This run uses the IHP SG13G2 PDK with a modified .lib file. The gates' delay, capacitance and power values were changed, so the results differ from those of the original IHP SG13G2. The other PDK files (.lef, .gds, wire RC) are unchanged.

===== src/rtl/x_simprim_pkg.sv =====
// Shared definitions for the simprim serial cells: FSM state encoding,
// parameter legality and counter sizing.
`timescale 1ps/1ps
package x_simprim_pkg;

  typedef enum logic {
    COLLECT = 1'b0,
    HOLD    = 1'b1
  } state_t;

  function automatic bit width_ok(input int w);
    return (w >= 2) && (w <= 64);
  endfunction

  // Bits needed to count 0..w-1; never less than one.
  function automatic int cnt_w(input int w);
    int r;
    r = 1;
    for (int k = 1; k <= 7; k++)
      if ((1 << k) < w) r = k + 1;
    return r;
  endfunction

endpackage


===== src/rtl/x_and16_ser_cnt.sv =====
// Mod-WIDTH bit counter with enable, synchronous clear and terminal count.
`timescale 1ps/1ps
module x_and16_ser_cnt
  import x_simprim_pkg::*;
#(
  parameter int WIDTH = 16,
  localparam int CW = cnt_w(WIDTH)
) (
  input  logic          clk,
  input  logic          clr,
  input  logic          en,
  output logic [CW-1:0] cnt,
  output logic          tc
);

  assign tc = (cnt == CW'(WIDTH - 1));

  // Wrap is forced at terminal count so non-power-of-2 widths never overrun.
  always_ff @(posedge clk) begin
    if (clr)     cnt <= '0;
    else if (en) cnt <= tc ? '0 : cnt + CW'(1);
  end

endmodule


===== src/rtl/x_and16_ser.sv =====
// Bit-serial wide-AND evaluator and deserializer: WIDTH accepted bits,
// LSB first, yield the AND-reduction and the captured word.
`timescale 1ps/1ps
`celldefine
module x_and16_ser
  import x_simprim_pkg::*;
#(
  parameter int WIDTH = 16
) (
  input  logic             CLK,
  input  logic             RST,
  input  logic             CE,
  input  logic             I,
  input  logic             I_VLD,
  output logic             I_RDY,
  output logic             O,
  output logic [WIDTH-1:0] O_VEC,
  output logic             O_VLD,
  input  logic             O_RDY
);

  localparam int CW = cnt_w(WIDTH);

  generate
    if (!width_ok(WIDTH)) begin : g_bad_width
      $error("x_and16_ser: WIDTH must be in 2..64");
    end
  endgenerate

  state_t           state;
  logic             acc;
  logic [WIDTH-1:0] vec;
  logic [CW-1:0]    cnt;
  logic             tc;
  logic             in_xfer;
  logic             out_xfer;

  assign I_RDY    = (state == COLLECT) & CE & ~RST;
  assign O_VLD    = (state == HOLD) & CE & ~RST;
  assign in_xfer  = I_VLD & I_RDY;
  assign out_xfer = O_VLD & O_RDY;

  x_and16_ser_cnt #(.WIDTH(WIDTH)) u_cnt (
    .clk (CLK),
    .clr (RST),
    .en  (in_xfer),
    .cnt (cnt),
    .tc  (tc)
  );

  // vec is cleared per word, so OR-ing the new bit into place is a write.
  always_ff @(posedge CLK) begin
    if (RST) begin
      state <= COLLECT;
      acc   <= 1'b1;
      vec   <= '0;
      O     <= 1'b0;
      O_VEC <= '0;
    end else begin
      case (state)
        COLLECT: if (in_xfer) begin
          if (tc) begin
            O     <= acc & I;
            O_VEC <= {I, vec[WIDTH-2:0]};
            acc   <= 1'b1;
            vec   <= '0;
            state <= HOLD;
          end else begin
            vec <= vec | (WIDTH'(I) << cnt);
            acc <= acc & I;
          end
        end
        HOLD: if (out_xfer) state <= COLLECT;
        default: state <= COLLECT;
      endcase
    end
  end

endmodule
`endcelldefine


===== config.mk =====
export PLATFORM = ihp-sg13g2
export DESIGN_NAME = x_and16_ser
export DESIGN_NICKNAME = d
export VERILOG_FILES = /design/src/rtl/x_simprim_pkg.sv /design/src/rtl/x_and16_ser_cnt.sv /design/src/rtl/x_and16_ser.sv
export SDC_FILE = /design/constraint.sdc
export NUM_CORES = 1
export LEC_CHECK = 0
export BUFFER_PORTS_ARGS = -buffer_cell sg13g2_buf_2
export CORE_MARGIN = 25
export CORE_UTILIZATION = 56
export CTS_CLUSTER_DIAMETER = 200
export DETAILED_ROUTE_END_ITERATION = 8
export GPL_TIMING_DRIVEN = 1
export LIB_FILES = /design/modified/sg13g2_stdcell_typ_1p20V_25C.lib
export PLACE_DENSITY = 0.83
export SETUP_SLACK_MARGIN = 0.02
export SLEW_MARGIN = 20
export SYNTH_ARGS = -nofsm -noshare
export SYNTH_HDL_FRONTEND = slang
export SYNTH_SLANG_ARGS = --single-unit
export TNS_END_PERCENT = 30

===== constraint.sdc =====
create_clock -name CLK -period 1.26 [get_ports CLK]
set_clock_uncertainty 0.1 [all_clocks]
set_input_delay 0.063 -clock CLK [delete_from_list [all_inputs] [get_ports CLK]]
set_output_delay 0.063 -clock CLK [all_outputs]
set_load 0.1 [all_outputs]

===== ihp-sg13g2_excerpts/config.mk =====
# From ihp-sg13g2/config.mk (excerpt)
# A value set with ?= is a default, which the design's own settings replace.
export DONT_USE_CELLS += \
sg13g2_lgcp_1 \
sg13g2_sighold \
sg13g2_slgcp_1 \
sg13g2_dfrbp_2
export IO_PLACER_V ?= Metal2
export IO_PLACER_H ?= Metal3
export MIN_ROUTING_LAYER    ?= Metal2
export MAX_ROUTING_LAYER    ?= Metal5

===== ihp-sg13g2_excerpts/tech.lef =====
# From ihp-sg13g2/lef/sg13g2_tech.lef (excerpt)
LAYER Metal1
  TYPE ROUTING ;
  DIRECTION HORIZONTAL ;
  PITCH 0.42 ;
  WIDTH 0.16 ;
END Metal1
LAYER Metal2
  TYPE ROUTING ;
  DIRECTION VERTICAL ;
  PITCH 0.48 ;
  WIDTH 0.20 ;
END Metal2
LAYER Metal3
  TYPE ROUTING ;
  DIRECTION HORIZONTAL ;
  PITCH 0.42 ;
  WIDTH 0.20 ;
END Metal3
LAYER Metal4
  TYPE ROUTING ;
  DIRECTION VERTICAL ;
  PITCH 0.48 ;
  WIDTH 0.20 ;
END Metal4
LAYER Metal5
  TYPE ROUTING ;
  DIRECTION HORIZONTAL ;
  PITCH 0.42 ;
  WIDTH 0.20 ;
END Metal5
# From ihp-sg13g2/lef/sg13g2_stdcell.lef (excerpt)
SITE CoreSite
  CLASS CORE ;
  SIZE 0.48 BY 3.78 ;
END CoreSite

===== ihp-sg13g2_excerpts/setRC.tcl =====
# From ihp-sg13g2/setRC.tcl (excerpt)
# kohm/um and pF/um, for estimates until the routed wires are extracted.
set_layer_rc -layer Metal2 -resistance 2.53519E-03 -capacitance 1.69121E-04
set_layer_rc -layer Metal3 -resistance 1.54329E-03 -capacitance 1.82832E-04
set_layer_rc -layer Metal4 -resistance 6.31424E-04 -capacitance 1.66454E-04
set_layer_rc -layer Metal5 -resistance 6.84051E-04 -capacitance 8.57431E-05
set_wire_rc -signal -resistance 2.07259E-03 -capacitance 1.73072E-04
set_wire_rc -clock -resistance 2.48603E-03 -capacitance 1.44812E-04

===== ihp-sg13g2_excerpts/modified/cells.lib =====
/* modified .lib (not the original values) */
/* An excerpt, not the whole library; the values are the modified ones that the flow read. It holds,
   for a selection of cell families, the type with the most instances after synthesis of run 1. It
   also covers part of the worst setup path after layout of run 1. Some of that path's arcs have
   their delay table, with only the index points near the path's slews and loads. The other tables
   are samples, cut to their first index points. Everything else is left out. */
/* /design/modified/sg13g2_stdcell_typ_1p20V_25C.lib (modified) */
library (sg13g2_stdcell_typ_1p20V_25C) {
  delay_model : table_lookup;
  capacitive_load_unit (1,pf);
  leakage_power_unit : "1pW";
  time_unit : "1ns";
  voltage_unit : "1V";
  nom_voltage : 1.2;
  power_lut_template (POWER_7x7ds1) {
    variable_1 : input_transition_time;
    variable_2 : total_output_net_capacitance;
  }
  lu_table_template (TIMING_DELAY_7x7ds1) {
    variable_1 : input_net_transition;
    variable_2 : total_output_net_capacitance;
  }
  power_lut_template (passive_POWER_7x1ds1) {
    variable_1 : input_transition_time;
  }
  cell (sg13g2_a21oi_1) {
    area : 9.072;
    cell_leakage_power : 103.029;
    pin (Y) {
      direction : "output";
      function : "!((A1*A2)+B1)";
      timing () {
        related_pin : "A1";
        timing_sense : negative_unate;
        timing_type : combinational;
        cell_rise (TIMING_DELAY_7x7ds1) {
          index_1 ("0.0186, 0.0966");
          index_2 ("0.001, 0.0234");
          values ( \
            "0.0389355, 0.148323", \
            "0.0602977, 0.175264" \
          );
        }
      }
      internal_power () {
        related_pin : "B1";
        rise_power (POWER_7x7ds1) {
          index_1 ("0.0186, 0.0966, 0.174");
          index_2 ("0.001, 0.0234, 0.039");
          values ( \
            "0.00200635, 0.00240666, 0.00236973", \
            "0.00195317, 0.00218401, 0.00222698", \
            "0.00209094, 0.00211552, 0.00216876" \
          );
        }
      }
    }
    pin (A1) {
      direction : "input";
      capacitance : 0.00397837;
    }
    pin (A2) {
      direction : "input";
      capacitance : 0.00402533;
    }
    pin (B1) {
      direction : "input";
      capacitance : 0.00379934;
    }
  }
  cell (sg13g2_and2_1) {
    area : 9.072;
    cell_leakage_power : 93.5748;
    pin (X) {
      direction : "output";
      function : "(A*B)";
      timing () {
        related_pin : "A";
        timing_sense : positive_unate;
        timing_type : combinational;
        cell_rise (TIMING_DELAY_7x7ds1) {
          index_1 ("0.0186, 0.0966");
          index_2 ("0.001, 0.0234, 0.039");
          values ( \
            "0.0583418, 0.118872, 0.157331", \
            "0.0866687, 0.148056, 0.186447" \
          );
        }
      }
    }
    pin (A) {
      direction : "input";
      capacitance : 0.00254256;
    }
    pin (B) {
      direction : "input";
      capacitance : 0.00253612;
    }
  }
  cell (sg13g2_buf_2) {
    area : 9.072;
    pin (X) {
      direction : "output";
      function : "A";
      timing () {
        related_pin : "A";
        timing_sense : positive_unate;
        timing_type : combinational;
        cell_fall (TIMING_DELAY_7x7ds1) {
          index_1 ("0.0186, 0.0966");
          index_2 ("0.001, 0.0468, 0.078");
          values ( \
            "0.0610477, 0.122568, 0.157706", \
            "0.0973287, 0.160149, 0.195372" \
          );
        }
      }
    }
    pin (A) {
      direction : "input";
      capacitance : 0.00301215;
    }
  }
  cell (sg13g2_buf_4) {
    area : 14.5152;
    cell_leakage_power : 205.786;
    pin (X) {
      direction : "output";
      function : "A";
    }
    pin (A) {
      direction : "input";
      capacitance : 0.00425747;
    }
  }
  cell (sg13g2_dfrbpq_1) {
    area : 48.9888;
    cell_leakage_power : 393.097;
    pin (Q) {
      direction : "output";
      function : "IQ";
      timing () {
        related_pin : "CLK";
        timing_sense : non_unate;
        timing_type : rising_edge;
        cell_rise (TIMING_DELAY_7x7ds1) {
          index_1 ("0.0186, 0.0966");
          index_2 ("0.0234, 0.039");
          values ( \
            "0.212694, 0.254277", \
            "0.249314, 0.291009" \
          );
        }
      }
    }
    pin (CLK) {
      direction : "input";
      capacitance : 0.00279738;
      internal_power () {
        rise_power (passive_POWER_7x1ds1) {
          index_1 ("0.0186, 0.0966, 0.174");
          values ( \
            "0.00916884, 0.00884821, 0.00887013" \
          );
        }
      }
    }
    pin (D) {
      direction : "input";
      capacitance : 0.00143382;
    }
    pin (RESET_B) {
      direction : "input";
      capacitance : 0.00513753;
    }
    ff (IQ,IQN) {
      clear : "RESET_B'";
      clocked_on : "CLK";
      next_state : "D";
    }
  }
  cell (sg13g2_inv_1) {
    area : 5.4432;
    cell_leakage_power : 40.322;
    pin (Y) {
      direction : "output";
      function : "!(A)";
      timing () {
        related_pin : "A";
        timing_sense : negative_unate;
        timing_type : combinational;
        cell_rise (TIMING_DELAY_7x7ds1) {
          index_1 ("0.0186, 0.0966");
          index_2 ("0.001, 0.0234");
          values ( \
            "0.0215929, 0.0891417", \
            "0.0418251, 0.133748" \
          );
        }
      }
    }
    pin (A) {
      direction : "input";
      capacitance : 0.0026954;
    }
  }
  cell (sg13g2_nand2_1) {
    area : 7.2576;
    cell_leakage_power : 75.5584;
    pin (Y) {
      direction : "output";
      function : "!(A*B)";
      internal_power () {
        related_pin : "B";
        rise_power (POWER_7x7ds1) {
          index_1 ("0.0186, 0.0966, 0.174");
          index_2 ("0.001, 0.0234, 0.039");
          values ( \
            "0.000997438, 0.00107288, 0.00106026", \
            "0.000919433, 0.00100327, 0.00100593", \
            "0.000978921, 0.00097174, 0.000990714" \
          );
        }
      }
    }
    pin (A) {
      direction : "input";
      capacitance : 0.00320338;
    }
    pin (B) {
      direction : "input";
      capacitance : 0.00330571;
    }
  }
  cell (sg13g2_nand3_1) {
    area : 9.072;
    pin (Y) {
      direction : "output";
      function : "!(A*B*C)";
      timing () {
        related_pin : "C";
        timing_sense : negative_unate;
        timing_type : combinational;
        cell_fall (TIMING_DELAY_7x7ds1) {
          index_1 ("0.0186, 0.0966");
          index_2 ("0.001, 0.0234");
          values ( \
            "0.0628662, 0.211764", \
            "0.0911822, 0.246139" \
          );
        }
      }
    }
    pin (A) {
      direction : "input";
      capacitance : 0.00319654;
    }
    pin (B) {
      direction : "input";
      capacitance : 0.00334053;
    }
    pin (C) {
      direction : "input";
      capacitance : 0.00330688;
    }
  }
  cell (sg13g2_nand4_1) {
    area : 10.8864;
    pin (Y) {
      direction : "output";
      function : "!(A*B*C*D)";
      timing () {
        related_pin : "B";
        timing_sense : negative_unate;
        timing_type : combinational;
        cell_fall (TIMING_DELAY_7x7ds1) {
          index_1 ("0.0966, 0.174");
          index_2 ("0.001, 0.0234");
          values ( \
            "0.106815, 0.309348", \
            "0.12709, 0.342755" \
          );
        }
      }
    }
    pin (A) {
      direction : "input";
      capacitance : 0.00318684;
    }
    pin (B) {
      direction : "input";
      capacitance : 0.00334148;
    }
    pin (C) {
      direction : "input";
      capacitance : 0.00336227;
    }
    pin (D) {
      direction : "input";
      capacitance : 0.00332927;
    }
  }
  cell (sg13g2_nor2_1) {
    area : 7.2576;
    cell_leakage_power : 72.9727;
    pin (Y) {
      direction : "output";
      function : "!(A+B)";
    }
    pin (A) {
      direction : "input";
      capacitance : 0.00374004;
    }
    pin (B) {
      direction : "input";
      capacitance : 0.00359044;
    }
  }
  cell (sg13g2_nor3_2) {
    area : 16.3296;
    pin (Y) {
      direction : "output";
      function : "!(A+B+C)";
      timing () {
        related_pin : "B";
        timing_sense : negative_unate;
        timing_type : combinational;
        cell_rise (TIMING_DELAY_7x7ds1) {
          index_1 ("0.0186, 0.0966, 0.174");
          index_2 ("0.001, 0.0468");
          values ( \
            "0.052405, 0.21821", \
            "0.0722873, 0.241775", \
            "0.0840821, 0.262987" \
          );
        }
      }
    }
    pin (A) {
      direction : "input";
      capacitance : 0.00708442;
    }
    pin (B) {
      direction : "input";
      capacitance : 0.00707471;
    }
    pin (C) {
      direction : "input";
      capacitance : 0.00685338;
    }
  }
  cell (sg13g2_o21ai_1) {
    area : 9.072;
    cell_leakage_power : 78.5168;
    pin (Y) {
      direction : "output";
      function : "!((A1+A2)*B1)";
      timing () {
        related_pin : "A1";
        timing_sense : negative_unate;
        timing_type : combinational;
        cell_rise (TIMING_DELAY_7x7ds1) {
          index_1 ("0.0186, 0.0966, 0.174");
          index_2 ("0.001, 0.0234, 0.039");
          values ( \
            "0.062831, 0.210209, 0.311125", \
            "0.0896274, 0.24067, 0.341852", \
            "0.107051, 0.266739, 0.368291" \
          );
        }
      }
    }
    pin (A1) {
      direction : "input";
      capacitance : 0.00424815;
    }
    pin (A2) {
      direction : "input";
      capacitance : 0.00420916;
    }
    pin (B1) {
      direction : "input";
      capacitance : 0.00404413;
    }
  }
  cell (sg13g2_or3_1) {
    area : 12.7008;
    cell_leakage_power : 138.992;
    pin (X) {
      direction : "output";
      function : "(A+B+C)";
      timing () {
        related_pin : "A";
        timing_sense : positive_unate;
        timing_type : combinational;
        cell_rise (TIMING_DELAY_7x7ds1) {
          index_1 ("0.0186, 0.0966");
          index_2 ("0.001, 0.0234, 0.039");
          values ( \
            "0.0451895, 0.0925379, 0.123135", \
            "0.0738094, 0.121434, 0.152003" \
          );
        }
      }
    }
    pin (A) {
      direction : "input";
      capacitance : 0.00238669;
    }
    pin (B) {
      direction : "input";
      capacitance : 0.00232542;
    }
    pin (C) {
      direction : "input";
      capacitance : 0.00221083;
    }
  }
  cell (sg13g2_tiehi) {
    area : 7.2576;
    cell_leakage_power : 78.9699;
    pin (L_HI) {
      direction : "output";
      function : "1";
    }
  }
  cell (sg13g2_xnor2_1) {
    area : 14.5152;
    cell_leakage_power : 183.081;
    pin (Y) {
      direction : "output";
      function : "!(A^B)";
      timing () {
        related_pin : "A";
        timing_sense : non_unate;
        timing_type : combinational;
        cell_rise (TIMING_DELAY_7x7ds1) {
          index_1 ("0.0186, 0.0966, 0.174");
          index_2 ("0.001, 0.0234");
          values ( \
            "0.0674512, 0.231155", \
            "0.101603, 0.271043", \
            "0.122819, 0.305495" \
          );
        }
      }
    }
    pin (A) {
      direction : "input";
      capacitance : 0.00545314;
    }
    pin (B) {
      direction : "input";
      capacitance : 0.00493566;
    }
  }
}

Results with the modified .lib:
-- Use of the excerpt's cells after synthesis of run 1
- cells by type (cell ; number ; total area (µm²)):
    dfrbpq_1 ; 38 ; 1861.6
    nand2_1 ; 30 ; 217.7
    a21oi_1 ; 24 ; 217.7
    nor2_1 ; 15 ; 108.9
    o21ai_1 ; 11 ; 99.8
    inv_1 ; 6 ; 32.7
    nand4_1 ; 4 ; 43.5
    buf_4 ; 3 ; 43.5
    and2_1 ; 2 ; 18.1
    nand3_1 ; 2 ; 18.1
    nor3_2 ; 1 ; 16.3
    xnor2_1 ; 1 ; 14.5
    or3_1 ; 1 ; 12.7
    buf_2 ; 1 ; 9.1
    tiehi ; 1 ; 7.3
    other types (9) ; 26 ; 319.3
    total ; 166 ; 3040.9

-- Cell delays on the worst setup path of the routed design of run 1
Extracted parasitics: loads include the wires, and delays are computed at the effective capacitance, not at the whole load.
- path kind: reg2reg
- launch clock arrival: 0.2256 ns
- arc by arc (cell ; timing arc ; edge in and out ; wire delay to the input (ns) ; input transition (ns) ; fanout ; load capacitance (pF) ; arc delay (ns) ; output arrival (ns)):
    dfrbpq_1 ; CLK->Q ; rise->rise ; 0.0000 ; 0.0399 ; 6 ; 0.0292 ; 0.2380 ; 0.4636
    nand4_1 ; B->Y ; rise->fall ; 0.0003 ; 0.1192 ; 1 ; 0.0036 ; 0.1363 ; 0.6003
    buf_2 ; A->X ; fall->fall ; 0.0000 ; 0.0949 ; 2 ; 0.0156 ; 0.1165 ; 0.7168
    nor3_2 ; B->Y ; fall->rise ; 0.0003 ; 0.0378 ; 4 ; 0.0272 ; 0.1526 ; 0.8696
    buf_2 ; A->X ; rise->rise ; 0.0002 ; 0.1673 ; 2 ; 0.0154 ; 0.1384 ; 1.0082
    nand3_1 ; C->Y ; rise->fall ; 0.0002 ; 0.0468 ; 1 ; 0.0052 ; 0.1014 ; 1.1099
    a21oi_1 ; A1->Y ; fall->rise ; 0.0000 ; 0.0767 ; 1 ; 0.0027 ; 0.0634 ; 1.1733
- data arrival time: 1.1733 ns
- data required time: 1.2672 ns
- path slack: 0.0939 ns

Results with the modified .lib:
==> impl_metrics.json, run 1 <==
{
  "status": "complete, no violations",
  "synth_warnings": 1,
  "fp.dieH_um": 123.7,
  "dr.pass1.iters": 4,
  "grt-ovfl-total": 0,
  "antenna_cells": 0,
  "well_tap_count": 0,
  "syn2layout_area_growth_pct": 24.22,
  "portBuffers": 24,
  "hold_path.class": "input port to flip-flop",
  "ys_seq_area_share_pct": 61.22,
  "ff2ff_path_depth": 6,
  "hold_violations": 0,
  "slew_headroom_pct": 85.30,
  "drc_errors": 0,
  "cts_sinks": 38,
  "clkTransAtPathRegs_ns": 0.04,
  "power.density_nw_per_um2": 497.8,
  "max_freq_ghz": 0.8576,
  "drv_fanout": 0,
  "design_area_um2": 3778,
  "fin_crit_sh_pct": 92.55,
  "cp_max_fo": 6,
  "htreeDepth": 3,
  "stdcell_count": 251,
  "ir_drop_mv": 8.460,
  "setup_viol": 0,
  "drive_gt1_share_pct": 18.33,
  "netlist.area_leader.share_pct": 61.22,
  "nFillCells": 257,
  "ant_nets": 0,
  "p_leak_nw": 119.2,
  "fp.dieArea_um2": 15300,
  "first_global_vias": 1351,
  "grt_pass1_wl_um": 8064,
  "crit_type": "flip-flop to flip-flop",
  "whs_path_depth": 4,
  "yosys-top-cells-count": "dfrbpq_1, nand2_1, a21oi_1",
  "placed_cells": 233,
  "critPathLaunchType": "flip-flop",
  "tightest_slew_ns": 0.3686,
  "cts-root-buf": "buf_4",
  "r2r_slack_ns": 0.09,
  "arrival_ns": 1.17,
  "end_kind": "flip-flop",
  "num_vias": 1306,
  "wl_metal2_um": 2757,
  "r2r-end": "O$_SDFFE_PP0P_",
  "holdCritStartpoint": "I_VLD",
  "yosysTopAreaCell": "dfrbpq_1",
  "layout_setup_ws_ns": 0.09391,
  "ios": 25,
  "yosysMostFrequentCell": "dfrbpq_1",
  "numCtsBuffers": 9,
  "cap_violations": 0,
  "start_util_pct": 58.03,
  "syn_area_um2": 3041,
  "clkLatencyLatePin_ns": 0.23,
  "dpl_cell_area_um2": 3533,
  "num_rows": 19,
  "hold_end": "u_cnt.cnt[3]$_SDFFE_PP0P_",
  "synth_flop_cell": "dfrbpq_1",
  "routedWlPerCell_um": 20.17,
  "ys_types": 24,
  "drv_slew": 0,
  "cts_max_path_buffers": 2,
  "fp.coreArea_um2": 5240,
  "yosys_register_bits": 38,
  "gp_congestion": 0.4709,
  "fp.dieW_um": 123.7,
  "fin_tns_setup_ns": 0,
  "viasPerCell": 5.203,
  "syn_inst": 166,
  "cts_tree": "built",
  "cp.required_ns": 1.27,
  "pre_cts_ws_ns": 0.06481,
  "grt_use_total_pct": 4.863,
  "period_minus_slack_ns": 1.166,
  "fin_nets": 257,
  "wl_metal3_um": 2220,
  "r2r-start": "u_cnt.cnt[3]$_SDFFE_PP0P_",
  "routed_wl_um": 5062,
  "avgSynthCellArea_um2": 18.32,
  "dp_hpwl_um": 3934,
  "synth_area_leaders": "dfrbpq_1, nand2_1, a21oi_1",
  "grt_max_degree": 9,
  "rsz0062_at_grt": "yes",
  "antenna_found_initial": 0,
  "drt_iter0_drc": 120,
  "wl_metal4_um": 69
}
[worst max-delay path, stage by stage (launching register included)]
cell and delay (ns):
dfrbpq_1 0.24, nand4_1 0.14, buf_2 0.12, nor3_2 0.15, buf_2 0.14, nand3_1 0.10
a21oi_1 0.06
[logic make-up (layout without fill, tap and decap cells)]
family                    after synthesis  after routing  share of synthesized area (%)
and+or+nand+nor                        75             75                          21.90
buffers and inverters                  14             62                          4.833
xor gates and xnor gates                2              2                         0.9547
other                                   1             38                         0.2387
AOI/OAI and AO/OA                      36             36                          10.86
DFF                                    38             38                          61.22
[worst max path at each step]
stage,from,to,slack [ns],cells past startpoint
4_1_cts,u_cnt.cnt[3]$_SDFFE_PP0P_,O_VEC[10]$_SDFFE_PP0P_,0.05,5
2_1_floorplan,u_cnt.cnt[0]$_SDFFE_PP0P_,vec[14]$_SDFFE_PP0P_,0.22,7
3_5_place_dp,u_cnt.cnt[3]$_SDFFE_PP0P_,O_VEC[11]$_SDFFE_PP0P_,0.06,5
5_1_grt,u_cnt.cnt[3]$_SDFFE_PP0P_,O$_SDFFE_PP0P_,0.02,6
3_3_place_gp,u_cnt.cnt[3]$_SDFFE_PP0P_,O_VEC[13]$_SDFFE_PP0P_,0.12,5
6_report,u_cnt.cnt[3]$_SDFFE_PP0P_,O$_SDFFE_PP0P_,0.09,6
[report_power, final]
group          internal (mW)  switching, mW
sequential              1.35        0.00159
clock                  0.189          0.265
combinational         0.0187         0.0527
total                   1.56          0.319
[through the flow]
step	total power, mW	hold WS (ns)	util, %
after floorplan	1.419	0.06586	-
after global placement	1.433	0.1590	67.42
after detailed placement	1.434	0.1603	67.42
after CTS	1.896	0.03120	71.50
after global routing	1.949	0.03851	72.09
final	1.881	0.04366	72.09
[state kept, by name (all words and copies together), names as in the netlist]
| name | cells |
|---|---|
| O_VEC | 16 |
| vec | 15 |
| u_cnt.cnt | 4 |
| O | 1 |
| acc | 1 |
| state | 1 |
[layer usage]
metal | vias to the layer above | global-route usage (%) | share of wire, %
Metal1 | 721 | - | -
Metal2 | 558 | 11.96 | 54
Metal3 | 25 | 7.937 | 44
Metal4 | 2 | 0 | 1.4
Metal5 | - | 0 | 0.28
[final cells by class]
type                            count  area [um^2]  area share [%]
Timing Repair Buffer               45        431.8           11.43
Multi-Input combinational cell    113         1027           27.19
Sequential cell                    38         1862           49.28
Tie cell                           38        275.8           7.301
Clock buffer                       11        148.8           3.939
Inverter                            6        32.66          0.8646
[cell usage in the layout (no fill, tap or decap)]
master         netlist  layout
buf_2                1      31
nor2b_1              4       4
buf_1                2      11
dfrbpq_1            38      38
a21oi_1             24      24
buf_4                3       9
o21ai_1             11      11
xor2_1               1       1
nand3_1              2       2
nand4_1              4       4
buf_8                2       1
tiehi                1      38
dlygate4sd3_1        0       4
nand2_1             30      30
or3_2                0       1
xnor2_1              1       1
and2_1               2       2
nand3b_1             7       7
nor3_2               1       1
nor4_1               4       4
a21o_1               1       1
nor2_1              15      15
nand2b_2             3       3
nand2b_1             2       2
inv_1                6       6
[timing repair]
action | in CTS | in global routing
endpoints found under the setup margin | 0 | 19
endpoints found under the hold margin | 8 | 0
gates resized for setup | 0 | 3
hold buffers | 4 | 0
setup buffers | 0 | 3
Note: power is estimated with default switching activity, not from simulation.
==> run 2, diff against run 1 <==
--- a/config.mk
+++ b/config.mk
@@ -8,11 +8,11 @@
 export BUFFER_PORTS_ARGS = -buffer_cell sg13g2_buf_2
 export CORE_MARGIN = 25
 export CORE_UTILIZATION = 56
-export CTS_CLUSTER_DIAMETER = 200
 export DETAILED_ROUTE_END_ITERATION = 8
 export GPL_TIMING_DRIVEN = 1
 export LIB_FILES = /design/modified/sg13g2_stdcell_typ_1p20V_25C.lib
 export PLACE_DENSITY = 0.83
+export REMOVE_ABC_BUFFERS = 1
 export SETUP_SLACK_MARGIN = 0.02
 export SLEW_MARGIN = 20
 export SYNTH_ARGS = -nofsm -noshare
Results with the modified .lib:
==> impl_metrics.json, run 2 (synthesis results as in run 1) <==
{
  "syn2layout_area_growth_pct": 24.52,
  "crit_type": "flip-flop to flip-flop",
  "setup_viol": 0,
  "p_switching_mw": 0.3238,
  "cp_max_fo": 6,
  "internal-power_mw": 1.561,
  "clkLatencyLatePin_ns": 0.22,
  "layout_commonest_cell": "tiehi",
  "crit_top_cell": "buf_1",
  "fin_hold_ws_ns": 0.02469,
  "fin_crit_sh_pct": 92.72,
  "ant_nets": 0,
  "htreeDepth": 3,
  "fin_tns_setup_ns": 0,
  "regMostFlops": "O_VEC",
  "viasPerCell": 5.096,
  "grt-ovfl-total": 0,
  "end_kind": "flip-flop",
  "rsz0062_at_grt": "no",
  "slew_headroom_pct": 87.03,
  "cp.required_ns": 1.27,
  "fp.dieH_um": 123.7,
  "num_rows": 19,
  "status": "complete, no violations",
  "cap_violations": 0,
  "hold_path.class": "input port to flip-flop",
  "cts-root-buf": "buf_4",
  "antenna_found_initial": 0,
  "well_tap_count": 0,
  "cts_max_path_buffers": 2,
  "crit_family": "simple AND/OR/NAND/NOR gates",
  "start_util_pct": 58.03,
  "stdcell_count": 250,
  "fin_nets": 256,
  "grt_use_total_pct": 4.818,
  "crit_path_cell_trace": "nand2b_2, buf_1, nor3_2, buf_1, nand3_1, a21oi_1",
  "fp.coreArea_um2": 5240,
  "cp.depth": 6,
  "drc_errors": 0,
  "cts_tree": "built",
  "grt_max_degree": 9,
  "ff2ff_path_depth": 6,
  "p_sw_share_pct": 17.18,
  "ios": 25,
  "pre_cts_ws_ns": 0.08792,
  "drive_gt1_share_pct": 18.40,
  "max_freq_ghz": 0.8560,
  "gp_congestion": 0.4527,
  "layout_setup_ws_ns": 0.09177,
  "period_minus_slack_ns": 1.168,
  "whs_path_depth": 4,
  "dr.pass1.iters": 4,
  "portBuffers": 24,
  "largest_reg_flops": 16,
  "p_leak_nw": 122.2,
  "tightest_slew_ns": 0.3253,
  "numCtsBuffers": 9,
  "mostFrequentLayoutCells": "tiehi, dfrbpq_1, nand2_1, buf_2, a21oi_1",
  "num_vias": 1274,
  "critPathLaunchType": "flip-flop",
  "top_regs": "O_VEC: 16 flops, vec: 15 flops, u_cnt.cnt: 4 flops",
  "critPathSlowestCell": "dfrbpq_1",
  "clkTransAtPathRegs_ns": 0.04,
  "timing.critical_path.buf_inv": 2,
  "design_area_um2": 3787,
  "drt_iter0_drc": 65,
  "total_power_mw": 1.885,
  "dp_hpwl_um": 3803,
  "first_global_vias": 1315,
  "fp.dieArea_um2": 15300,
  "fp.dieW_um": 123.7,
  "routed_wl_um": 5046,
  "clkPwrFrac_pct": 24.4,
  "antenna_cells": 0,
  "hold_violations": 0,
  "max_stage_delay_ns": 0.21,
  "power.share.combinational_pct": 3.7,
  "drv_fanout": 0,
  "grt_pass1_wl_um": 8136,
  "arrival_ns": 1.18,
  "power.density_nw_per_um2": 497.7,
  "routedWlPerCell_um": 20.18,
  "drv_slew": 0,
  "cts_sinks": 38,
  "placed_cells": 236,
  "fin_util_pct": 72.26,
  "nFillCells": 241,
  "dpl_cell_area_um2": 3571,
  "ir_drop_mv": 4.633,
  "power_frac_seq_pct": 71.9
}
[run 2: cell types whose count changed in the layout (fill, tap and decap cells not counted)]
cell	delta
dlygate4sd3_1	-1
buf_4	+2
dfrbpq_2	+1
buf_1	+1
dfrbpq_1	-1
buf_2	-4
buf_8	+1
[run 2: final cells by class]
| class | count | area (um^2) | share of cell area [%] |
|---|---|---|---|
| sequential | 38 | 1863 | 49.21 |
| tie | 38 | 275.8 | 7.283 |
| multi-input combinational | 113 | 1027 | 27.12 |
| timing repair buffer | 44 | 439.1 | 11.60 |
| clock buffer | 11 | 148.8 | 3.929 |
| inverter | 6 | 32.66 | 0.8625 |
[run 2: timing repair]
action	CTS	global route
resized for setup	0	4
setup buffers	0	0
endpoints found under the hold margin	4	0
hold buffers	3	0
endpoints found under the setup margin	0	17
[run 2: layer usage]
| metal | GRT usage, % | wire length [um] | part of all wire [%] |
|---|---|---|---|
| Metal5 | 0 | 0 | 0 |
| Metal4 | 0 | 66 | 1.3 |
| Metal3 | 6.862 | 2052 | 41 |
| Metal2 | 13.15 | 2927 | 58 |
[run 2: power groups by stage]
stage / combinational [mW] / clock, mW / sequential, mW
floorplan: 0.0368 / 0 / 1.37
global placement: 0.0624 / 0 / 1.37
detailed placement: 0.0635 / 0 / 1.37
CTS: 0.0676 / 0.477 / 1.35
global route: 0.0783 / 0.520 / 1.35
finish: 0.0706 / 0.459 / 1.35
[run 2: worst paths after layout]
path         slack, ns           startpoint                  end
min reg2reg       0.17  vec[8]$_SDFFE_PP0P_  vec[8]$_SDFFE_PP0P_
max               0.09     state$_SDFF_PP0_       O$_SDFFE_PP0P_
min               0.02                   CE     state$_SDFF_PP0_
max reg2reg       0.09     state$_SDFF_PP0_       O$_SDFFE_PP0P_
[run 2: worst min-delay path: stages]
cell	delay (ns)
buf_2	0.07
nand2_1	0.07
nand2_1	0.06
a21oi_1	0.05
==> run 3, diff against run 2 <==
--- a/config.mk
+++ b/config.mk
@@ -10,6 +10,7 @@
 export CORE_UTILIZATION = 56
 export DETAILED_ROUTE_END_ITERATION = 8
 export GPL_TIMING_DRIVEN = 1
+export HOLD_SLACK_MARGIN = 0.1
 export LIB_FILES = /design/modified/sg13g2_stdcell_typ_1p20V_25C.lib
 export PLACE_DENSITY = 0.83
 export REMOVE_ABC_BUFFERS = 1
Results with the modified .lib:
==> impl_metrics.json, run 3 (synthesis results as in run 1) <==
{
  "status": "complete, no violations",
  "whs_path_depth": 2,
  "gp_congestion": 0.4527,
  "hold_path.class": "flip-flop to flip-flop",
  "drv_fanout": 0,
  "grt_use_total_pct": 4.993,
  "cp.required_ns": 1.27,
  "tightest_slew_ns": 0.3301,
  "cts_sinks": 38,
  "top_regs": "O_VEC: 16 flops, vec: 15 flops, u_cnt.cnt: 4 flops",
  "total_power_mw": 1.892,
  "holdCritStartpoint": "vec[8]$_SDFFE_PP0P_",
  "rsz0062_at_grt": "yes",
  "cts_tree": "built",
  "ff2ff_path_depth": 6,
  "end_kind": "flip-flop",
  "dr.pass1.iters": 4,
  "cts_max_path_buffers": 2,
  "start_util_pct": 58.03,
  "fp.dieH_um": 123.7,
  "routed_wl_um": 5347,
  "num_rows": 19,
  "r2r-start": "u_cnt.cnt[2]$_SDFFE_PP0P_",
  "dp_hpwl_um": 3803,
  "internal-power_mw": 1.564,
  "routedWlPerCell_um": 21.13,
  "antenna_cells": 0,
  "hold_violations": 0,
  "viasPerCell": 5.202,
  "mostFrequentLayoutCells": "tiehi, dfrbpq_1, nand2_1, buf_2, a21oi_1",
  "setup_viol": 0,
  "fp.dieW_um": 123.7,
  "p_switching_mw": 0.3277,
  "first_global_vias": 1336,
  "clkTransAtPathRegs_ns": 0.04,
  "numCtsBuffers": 9,
  "antenna_found_initial": 0,
  "power_frac_seq_pct": 71.6,
  "cap_violations": 0,
  "layout_commonest_cell": "tiehi",
  "fp.dieArea_um2": 15300,
  "drc_errors": 0,
  "placed_cells": 236,
  "hold_end": "vec[8]$_SDFFE_PP0P_",
  "postCtsSetupRepairBufs": 0,
  "regMostFlops": "O_VEC",
  "fp.coreArea_um2": 5240,
  "grt-ovfl-total": 0,
  "fin_crit_sh_pct": 98.45,
  "layout_setup_ws_ns": 0.01949,
  "grt_pass1_wl_um": 8409,
  "power.density_nw_per_um2": 492.6,
  "fin_hold_ws_ns": 0.1669,
  "cts-root-buf": "buf_4",
  "grt_max_degree": 9,
  "stdcell_count": 253,
  "power.share.combinational_pct": 4.0,
  "crit_type": "input port to flip-flop",
  "multiInputGateArea_um2": 1027,
  "largest_reg_flops": 16,
  "max_freq_ghz": 0.8061,
  "period_minus_slack_ns": 1.241,
  "pre_cts_ws_ns": 0.08792,
  "ant_nets": 0,
  "p_sw_share_pct": 17.32,
  "cp_max_fo": 5,
  "r2r-end": "O_VEC[4]$_SDFFE_PP0P_",
  "portBuffers": 24,
  "syn2layout_area_growth_pct": 26.31,
  "r2r_slack_ns": 0.05,
  "clkLatencyLatePin_ns": 0.23,
  "num_vias": 1316,
  "clkPwrFrac_pct": 24.3,
  "drive_gt1_share_pct": 19.37,
  "seqCellArea_um2": 1863,
  "htreeDepth": 3,
  "crit_start": "RST",
  "p_leak_nw": 120.4,
  "arrival_ns": 1.25,
  "nFillCells": 230,
  "fin_nets": 259,
  "ir_drop_mv": 4.964,
  "well_tap_count": 0,
  "drv_slew": 0,
  "slew_headroom_pct": 86.84,
  "drt_iter0_drc": 68,
  "ios": 25,
  "critPathLaunchType": "input port"
}
run 3: worst max-delay path by stage:
| stage | endpoint |
|---|---|
| 3_5_place_dp | O_VEC[4]$_SDFFE_PP0P_ |
| 6_report | vec[9]$_SDFFE_PP0P_ |
| 2_1_floorplan | acc$_SDFFE_PP1P_ |
| 3_3_place_gp | O_VEC[4]$_SDFFE_PP0P_ |
| 5_1_grt | vec[13]$_SDFFE_PP0P_ |
| 4_1_cts | vec[11]$_SDFFE_PP0P_ |
run 3: layer usage:
| metal | wire length (um) | track usage [%] |
|---|---|---|
| Metal3 | 2118 | 6.976 |
| Metal2 | 3156 | 13.81 |
| Metal5 | 0 | 0 |
| Metal4 | 73 | 0 |
run 3: power by group through the flow:
stage / combinational, mW / sequential (mW) / clock [mW]
floorplan: 0.0368 / 1.37 / 0
CTS: 0.0715 / 1.35 / 0.477
detailed placement: 0.0635 / 1.37 / 0
global route: 0.0834 / 1.35 / 0.520
global placement: 0.0624 / 1.37 / 0
finish: 0.0760 / 1.36 / 0.460
run 3: per-stage QoR:
step                      utilization, %  TNS, ns  area [um^2]
after global placement             68.14        0         3571
final                              73.30        0         3841
after detailed placement           68.14        0         3571
after CTS                          72.85        0         3818
after global routing               73.30  -0.1051         3841
after floorplan                        -        0         3195
run 3: worst max-delay path, stage by stage:
cell and delay [ns]:
buf_2 0.06, dlygate4sd3_1 0.38, nand2b_2 0.17, buf_2 0.12, nor4_1 0.30, a21oi_1 0.12, nor2_1 0.05
run 3: layout make-up:
type	instances	area share, %
clock buffer	11	3.873
inverter	6	0.8503
timing repair buffer	47	12.85
multi-input combinational	113	26.74
sequential	38	48.51
tie	38	7.180
run 3: repair_timing:
action,4_1_cts,5_1_grt
gates resized for setup,0,7
hold endpoints to repair,23,0
hold buffers,6,0
setup endpoints to repair,0,28
